--- src/rtl/rv_ctrl_pkg.sv ---
`default_nettype none
// ============================================================================
// Module   : rv_ctrl_pkg
// Purpose  : Shared encodings for the multi-cycle RV32I controller: FSM
//            states, opcodes, ALU selects, ALUOp and datapath mux selects,
//            plus the opcode-to-immediate-format helper.
// Ports    : none (package)
// Revision : 1.0 - initial release
// ============================================================================
package rv_ctrl_pkg;

  typedef enum logic [3:0] {
    FETCH    = 4'd0,
    DECODE   = 4'd1,
    MEMADR   = 4'd2,
    MEMREAD  = 4'd3,
    MEMWB    = 4'd4,
    MEMWRITE = 4'd5,
    EXECUTER = 4'd6,
    EXECUTEI = 4'd7,
    ALUWB    = 4'd8,
    BEQ      = 4'd9,
    JAL      = 4'd10,
    TRAP     = 4'd11
  } state_t;

  // Opcodes (instr[6:0])
  localparam logic [6:0] OP_LOAD   = 7'b0000011;
  localparam logic [6:0] OP_STORE  = 7'b0100011;
  localparam logic [6:0] OP_RTYPE  = 7'b0110011;
  localparam logic [6:0] OP_ITYPE  = 7'b0010011;
  localparam logic [6:0] OP_BRANCH = 7'b1100011;
  localparam logic [6:0] OP_JAL    = 7'b1101111;

  // ALU selects
  localparam logic [2:0] ALU_ADD = 3'b000;
  localparam logic [2:0] ALU_SUB = 3'b001;
  localparam logic [2:0] ALU_AND = 3'b010;
  localparam logic [2:0] ALU_OR  = 3'b011;
  localparam logic [2:0] ALU_SLT = 3'b101;

  // ALUOp
  localparam logic [1:0] ALUOP_ADD   = 2'b00;
  localparam logic [1:0] ALUOP_SUB   = 2'b01;
  localparam logic [1:0] ALUOP_FUNCT = 2'b10;

  // Operand A select
  localparam logic [1:0] SRCA_PC    = 2'b00;
  localparam logic [1:0] SRCA_OLDPC = 2'b01;
  localparam logic [1:0] SRCA_RS1   = 2'b10;

  // Operand B select
  localparam logic [1:0] SRCB_RS2  = 2'b00;
  localparam logic [1:0] SRCB_IMM  = 2'b01;
  localparam logic [1:0] SRCB_FOUR = 2'b10;

  // Result select
  localparam logic [1:0] RES_ALUOUT    = 2'b00;
  localparam logic [1:0] RES_MEMDATA   = 2'b01;
  localparam logic [1:0] RES_ALURESULT = 2'b10;

  // Immediate formats
  localparam logic [1:0] IMM_I = 2'b00;
  localparam logic [1:0] IMM_S = 2'b01;
  localparam logic [1:0] IMM_B = 2'b10;
  localparam logic [1:0] IMM_J = 2'b11;

  // Immediate format depends only on the opcode, independent of state.
  function automatic logic [1:0] imm_src_of(input logic [6:0] op);
    logic [1:0] imm;
    case (op)
      OP_ITYPE, OP_LOAD: imm = IMM_I;
      OP_STORE:          imm = IMM_S;
      OP_BRANCH:         imm = IMM_B;
      OP_JAL:            imm = IMM_J;
      default:           imm = IMM_I;
    endcase
    return imm;
  endfunction

endpackage
`default_nettype wire

--- src/rtl/alu_decoder.sv ---
`default_nettype none
// ============================================================================
// Module   : alu_decoder
// Purpose  : Combinational ALU select decode from ALUOp and function fields.
// Ports    : aluop[1:0]       - 00 add, 01 sub, 10 funct decode
//            funct3[2:0]      - instr[14:12]
//            op5              - instr[5], distinguishes R-type from I-type
//            funct7b5         - instr[30]
//            alu_control[2:0] - ALU select
//            funct_illegal    - funct3 not supported by the funct decode
// Revision : 1.0 - initial release
// ============================================================================
module alu_decoder
  import rv_ctrl_pkg::*;
(
  input  logic [1:0] aluop,
  input  logic [2:0] funct3,
  input  logic       op5,
  input  logic       funct7b5,
  output logic [2:0] alu_control,
  output logic       funct_illegal
);

  logic [2:0] w_funct_alu;

  // funct_illegal is evaluated regardless of aluop so the FSM can screen the
  // instruction while still in DECODE (where the ALU is doing an add).
  always_comb begin
    w_funct_alu   = ALU_ADD;
    funct_illegal = 1'b0;
    case (funct3)
      3'b000:  w_funct_alu = (op5 & funct7b5) ? ALU_SUB : ALU_ADD; // addi never subtracts
      3'b010:  w_funct_alu = ALU_SLT;
      3'b110:  w_funct_alu = ALU_OR;
      3'b111:  w_funct_alu = ALU_AND;
      default: funct_illegal = 1'b1;
    endcase
  end

  always_comb begin
    case (aluop)
      ALUOP_SUB:   alu_control = ALU_SUB;
      ALUOP_FUNCT: alu_control = w_funct_alu;
      default:     alu_control = ALU_ADD;
    endcase
  end

endmodule
`default_nettype wire

--- src/rtl/multicycle_ctrl_fsm.sv ---
`default_nettype none
// ============================================================================
// Module   : multicycle_ctrl_fsm
// Purpose  : Main Moore controller for the multi-cycle RV32I core. Sequences
//            PC/IR/regfile/memory enables and drives ALU and mux selects.
// Ports    : clk, rst (async, active high)
//            op[6:0], funct3[2:0], funct7b5 - fields from the instr register
//            zero       - ALU zero flag of the current cycle
//            mem_ready  - memory access completes this cycle
//            pc_write, adr_src, mem_write, ir_write, reg_write - enables/selects
//            result_src[1:0], alu_src_a[1:0], alu_src_b[1:0]  - mux selects
//            alu_control[2:0], imm_src[1:0]                    - ALU / imm
//            instr_retired - pulse in last cycle of each instruction
//            illegal       - sticky illegal-instruction flag
// Revision : 1.0 - initial release
// ============================================================================
module multicycle_ctrl_fsm
  import rv_ctrl_pkg::*;
#(
  parameter int USE_MEM_READY = 1
) (
  input  logic       clk,
  input  logic       rst,
  input  logic [6:0] op,
  input  logic [2:0] funct3,
  input  logic       funct7b5,
  input  logic       zero,
  input  logic       mem_ready,
  output logic       pc_write,
  output logic       adr_src,
  output logic       mem_write,
  output logic       ir_write,
  output logic [1:0] result_src,
  output logic [1:0] alu_src_a,
  output logic [1:0] alu_src_b,
  output logic [2:0] alu_control,
  output logic [1:0] imm_src,
  output logic       reg_write,
  output logic       instr_retired,
  output logic       illegal
);

  state_t     state_q, state_d;
  logic       illegal_q, illegal_d;
  logic       w_mem_ready;
  logic [1:0] w_aluop;
  logic       w_funct_illegal;

  generate
    if (USE_MEM_READY != 0) begin : g_mem_ready_used
      assign w_mem_ready = mem_ready;
    end else begin : g_mem_ready_ignored
      logic w_mem_ready_unused;
      assign w_mem_ready_unused = mem_ready;
      assign w_mem_ready        = 1'b1;
    end
  endgenerate

  alu_decoder u_alu_decoder (
    .aluop        (w_aluop),
    .funct3       (funct3),
    .op5          (op[5]),
    .funct7b5     (funct7b5),
    .alu_control  (alu_control),
    .funct_illegal(w_funct_illegal)
  );

  assign imm_src = imm_src_of(op);
  assign illegal = illegal_q;

  // Next state
  always_comb begin
    state_d = state_q;
    case (state_q)
      FETCH:    if (w_mem_ready) state_d = DECODE;
      DECODE: begin
        case (op)
          OP_LOAD, OP_STORE: state_d = MEMADR;
          OP_RTYPE:          state_d = w_funct_illegal ? TRAP : EXECUTER;
          OP_ITYPE:          state_d = w_funct_illegal ? TRAP : EXECUTEI;
          OP_BRANCH:         state_d = (funct3 != 3'b000) ? TRAP : BEQ;
          OP_JAL:            state_d = JAL;
          default:           state_d = TRAP;
        endcase
      end
      MEMADR:   state_d = (op == OP_LOAD) ? MEMREAD : MEMWRITE;
      MEMREAD:  if (w_mem_ready) state_d = MEMWB;
      MEMWB:    state_d = FETCH;
      MEMWRITE: if (w_mem_ready) state_d = FETCH;
      EXECUTER: state_d = ALUWB;
      EXECUTEI: state_d = ALUWB;
      ALUWB:    state_d = FETCH;
      BEQ:      state_d = FETCH;
      JAL:      state_d = ALUWB;
      TRAP:     state_d = TRAP;
      default:  state_d = FETCH;
    endcase
  end

  // Flag rises together with the entry into TRAP so it is visible in the
  // first TRAP cycle.
  always_comb begin
    illegal_d = illegal_q | (state_d == TRAP);
  end

  // Moore outputs
  always_comb begin
    pc_write      = 1'b0;
    adr_src       = 1'b0;
    mem_write     = 1'b0;
    ir_write      = 1'b0;
    result_src    = RES_ALUOUT;
    alu_src_a     = SRCA_PC;
    alu_src_b     = SRCB_RS2;
    w_aluop       = ALUOP_ADD;
    reg_write     = 1'b0;
    instr_retired = 1'b0;
    case (state_q)
      FETCH: begin
        alu_src_b  = SRCB_FOUR;
        result_src = RES_ALURESULT;
        pc_write   = w_mem_ready;
        ir_write   = w_mem_ready;
      end
      DECODE: begin
        alu_src_a = SRCA_OLDPC;
        alu_src_b = SRCB_IMM;
      end
      MEMADR: begin
        alu_src_a = SRCA_RS1;
        alu_src_b = SRCB_IMM;
      end
      MEMREAD: adr_src = 1'b1;
      MEMWB: begin
        result_src    = RES_MEMDATA;
        reg_write     = 1'b1;
        instr_retired = 1'b1;
      end
      MEMWRITE: begin
        adr_src       = 1'b1;
        mem_write     = 1'b1;
        instr_retired = w_mem_ready;
      end
      EXECUTER: begin
        alu_src_a = SRCA_RS1;
        alu_src_b = SRCB_RS2;
        w_aluop   = ALUOP_FUNCT;
      end
      EXECUTEI: begin
        alu_src_a = SRCA_RS1;
        alu_src_b = SRCB_IMM;
        w_aluop   = ALUOP_FUNCT;
      end
      ALUWB: begin
        reg_write     = 1'b1;
        instr_retired = 1'b1;
      end
      BEQ: begin
        alu_src_a     = SRCA_RS1;
        alu_src_b     = SRCB_RS2;
        w_aluop       = ALUOP_SUB;
        pc_write      = zero;
        instr_retired = 1'b1;
      end
      JAL: begin
        alu_src_a = SRCA_OLDPC;
        alu_src_b = SRCB_FOUR;
        pc_write  = 1'b1;
      end
      default: ;
    endcase
    // Reset is asynchronous: suppress all side effects immediately rather
    // than waiting for the state register to be cleared.
    if (rst) begin
      pc_write      = 1'b0;
      ir_write      = 1'b0;
      mem_write     = 1'b0;
      reg_write     = 1'b0;
      instr_retired = 1'b0;
    end
  end

  always_ff @(posedge clk or posedge rst) begin
    if (rst) begin
      state_q   <= FETCH;
      illegal_q <= 1'b0;
    end else begin
      state_q   <= state_d;
      illegal_q <= illegal_d;
    end
  end

endmodule
`default_nettype wire

--- config.mk ---
export PLATFORM = asap7
export DESIGN_NAME = multicycle_ctrl_fsm
export DESIGN_NICKNAME = d
export VERILOG_FILES = /design/src/rtl/rv_ctrl_pkg.sv /design/src/rtl/alu_decoder.sv /design/src/rtl/multicycle_ctrl_fsm.sv
export SDC_FILE = /design/constraint.sdc
export NUM_CORES = 1
export LEC_CHECK = 0
export BUFFER_PORTS_ARGS = -buffer_cell BUFx2_ASAP7_75t_R
export CORE_UTILIZATION = 55
export CORNER = WC
export CTS_BUF_LIST = BUFx8_ASAP7_75t_R
export CTS_CLUSTER_DIAMETER = 25
export DETAILED_ROUTE_END_ITERATION = 16
export PLACE_DENSITY = 0.89
export REMOVE_ABC_BUFFERS = 1
export SLEW_MARGIN = 20
export SYNTH_ARGS = -nofsm -noshare
export SYNTH_HDL_FRONTEND = slang
export SYNTH_HIERARCHICAL = 1
export SYNTH_MINIMUM_KEEP_SIZE = 0
export SYNTH_SLANG_ARGS = --single-unit
--- constraint.sdc ---
# times in ps, capacitances in fF
create_clock -name clk -period 730 [get_ports clk]
set_input_delay 109.5 -clock clk [delete_from_list [all_inputs] [get_ports clk]]
set_output_delay 109.5 -clock clk [all_outputs]
set_load 2 [all_outputs]
==> results.md <==
- Syn Area/Cell: 0.107 µm²
- CP peak stage delay: 138 ps
- Largest net degree at the start of global routing: 19
- Routed Antenna Nets: 0
- Share of layout cells above drive strength 1: 43.4%
- N_diodes: 0
- Root buf cell: BUFx8
- Clock Latency Late Sink: 58 ps
- Routed vias: 1017
- Internal: 51.9 µW
- Routability Congestion: 0.522
- CTS tree: done
- Fin crit share: 79.6%
- Clk pwr share: 15.6%
- Final Setup Violations: 0
- Register area share after synthesis: 17.0%
- Fin cells: 168
- Worst Hold Class: in -> async
- Reg clk slew, reported paths: 14 ps
- Commonest non-fill, non-tap cell in the layout: BUFx2
- CTS H-tree depth: 1
- Critical path type: reg -> out
- Slew Limit Fails: 0
- Longest Clk Path Bufs: 2
- Initial core utilization: 58.3%
- Leakage: 167 nW
- Vias per std cell: 6.05
- Hold_buf cts: 0
- Arr. time, crit path: 472 ps
- Switching Share: 41.7%
- CTS sink count: 5
- Vias in the first global route: 978
- CP startpoint kind: register
- CTS Buf Count: 3
- Area of the core: 19.1 µm²
- Cell Area, Placed: 13.7 µm²
- Most frequent cells in the layout: 33 x BUFx2, 17 x INVx1, 17 x AND3x1
- Nets: 152
- Post-CTS resize count: 0
- Fin area: 14.3 µm²
- Initial DRC Count: 53
- Max IR drop VDD: 2.53 mV
- Post-CTS setup buffer count: 0
- Buf/Inv on CP: 3
- Tmin final: 581 ps
- Residual DRC: 0
- Fmax achieved: 1720 MHz
- Max-cap viol count: 0
- Final hold violation count: 0
- Slowest-stage cell, CP: DFFASRHQNx1
- Crit-path most repeated cell: INVx1
- Area grow syn2layout: 28.0%
- Routed WL: 240 µm
- Crit path max-delay family: simple AND/OR/NAND/NOR gates
- Rows: 16
- First-pass iteration count of the detailed router: 3
- Setup TNS: 0 ps
- Critical-path cell list: INVx1 > AND2x2 > AND3x1 > INVx1 > AND5x1 > BUFx2
- Overall power: 89.4 µW
- Io pins: 33
- Worst path required time: 621 ps
- Synth Register Bits: 5
- Netlist Area Pre-Place: 11.2 µm²
- Sw power: 37.3 µW
- Die Y: 6.50 µm
- Sequential Power Share: 18.1%
- Max_slew headroom: 52.8%
- Slew @ Worst Pin: 151 ps
- Placed Cells: 164
- Reg2reg setup slack: 339 ps
- RSZ-0062 raised after global routing: no
- CP Max Fanout: 13
- Status: completed
- Combinational power share: 66.2%
- Post-Syn Instances: 104
- Port bufs: 32
- First-pass GRT wire length: 410 µm
- Worst Setup End Kind: output port
- Die width: 6.50 µm
- Library cells used by synthesis: 32
- Filler cell count: 131
- DIE AREA: 42.3 µm²
- Syn. warnings: 33
- Worst clock skew: 1.04 ps
- Grt total ovfl: 0
- HPWL after detailed placement: 199 µm
- Gr usage total: 7.34%
- PD cells: 6270 nW/µm²
- Drt wl/cell: 1.43 µm
-- cells in the mapped netlist --
master | n | area (µm²)
AND2x2 | 5 | 0.437
AND3x1 | 17 | 1.49
AND3x2 | 2 | 0.204
AND4x1 | 3 | 0.306
AND4x2 | 2 | 0.233
AND5x1 | 1 | 0.117
AO21x1 | 8 | 0.700
AO21x2 | 1 | 0.102
AO221x1 | 2 | 0.292
AO22x1 | 1 | 0.131
AO31x2 | 1 | 0.233
AO32x1 | 1 | 0.117
AOI221x1 | 1 | 0.204
BUFx2 | 4 | 0.292
BUFx3 | 1 | 0.0875
BUFx6f | 4 | 0.583
DFFASRHQNx1 | 5 | 1.90
INVx1 | 16 | 0.700
INVx2 | 1 | 0.0583
INVx4 | 1 | 0.0875
NAND2x1 | 3 | 0.262
NAND3x1 | 1 | 0.160
NOR2x1 | 5 | 0.437
OA211x2 | 3 | 0.350
OA21x2 | 4 | 0.408
OA22x2 | 1 | 0.146
OAI21x1 | 1 | 0.117
OAI22x1 | 1 | 0.146
OR3x1 | 3 | 0.262
OR5x1 | 2 | 0.233
TIEHIx1 | 1 | 0.0437
XOR2x2 | 2 | 0.321
-- area by class of cell --
type	count	area [µm²]	area share [%]
Clock buffer	3	0.525	3.68
Clock inverter	1	0.0437	0.306
Inverter	18	0.846	5.92
Multi-Input combinational cell	71	7.41	51.9
Sequential cell	5	1.90	13.3
Tap cell	32	0.933	6.54
Tie cell	5	0.219	1.53
Timing Repair Buffer	33	2.41	16.9
-- sequential cells by signal, indices dropped and copies added (netlist names) --
signal and count:
state_q 4, illegal 1
-- through the flow --
stage	setup WS, ps	utilization [%]	hold slack (ps)
global route	135	74.6	81.0
detailed placement	215	71.6	94.8
CTS	152	74.6	76.6
global placement	225	71.6	92.8
floorplan	253	-	102
finish	149	74.6	77.1
-- power groups by stage --
stage	sequential, mW	combinational (mW)	clock, mW
final	0.0162	0.0592	0.0140
after global routing	0.0166	0.0620	0.0146
after CTS	0.0162	0.0594	0.0140
after detailed placement	0.0163	0.0592	0
after global placement	0.0162	0.0587	0
after floorplan	0.0178	0.0422	0
-- path summary, 6_finish.rpt --
path                            cells past startpoint                   end            startpoint
worst min-delay path                                2  state_q[0]$_DFF_PP0_                   rst
worst max register to register                      5     illegal$_DFF_PP0_  state_q[0]$_DFF_PP0_
worst max-delay path                                6        alu_control[2]  state_q[0]$_DFF_PP0_
max in group asynchronous                           2  state_q[1]$_DFF_PP0_                   rst
min in group clk                                    2     illegal$_DFF_PP0_     illegal$_DFF_PP0_
worst min register to register                      2     illegal$_DFF_PP0_     illegal$_DFF_PP0_
-- metal layers --
metal / share of wire, % / track usage (%) / vias to the layer above / routed length, µm
M4: 12 / 3.80 / 8 / 29
M1: - / - / 424 / -
M5: 2.1 / 2.15 / 0 / 5
M7: 0 / 0 / - / 0
M6: 0 / 0 / 0 / 0
M3: 50 / 15.7 / 70 / 120
M2: 35 / 14.1 / 515 / 85
-- cell families (layout without fill, tap and decap cells) --
group                  count (synthesis)  count (layout)  synth area share, %
other                                  1               5                0.392
flip-flops                             5               5                 17.0
AO/OA/AOI/OAI                         25              25                 26.4
AND/OR/NAND/NOR                       44              44                 37.1
XOR/XNOR                               2               2                 2.88
buffers and inverters                 27              55                 16.2
No activity file was read; power rests on OpenSTA's default activity.
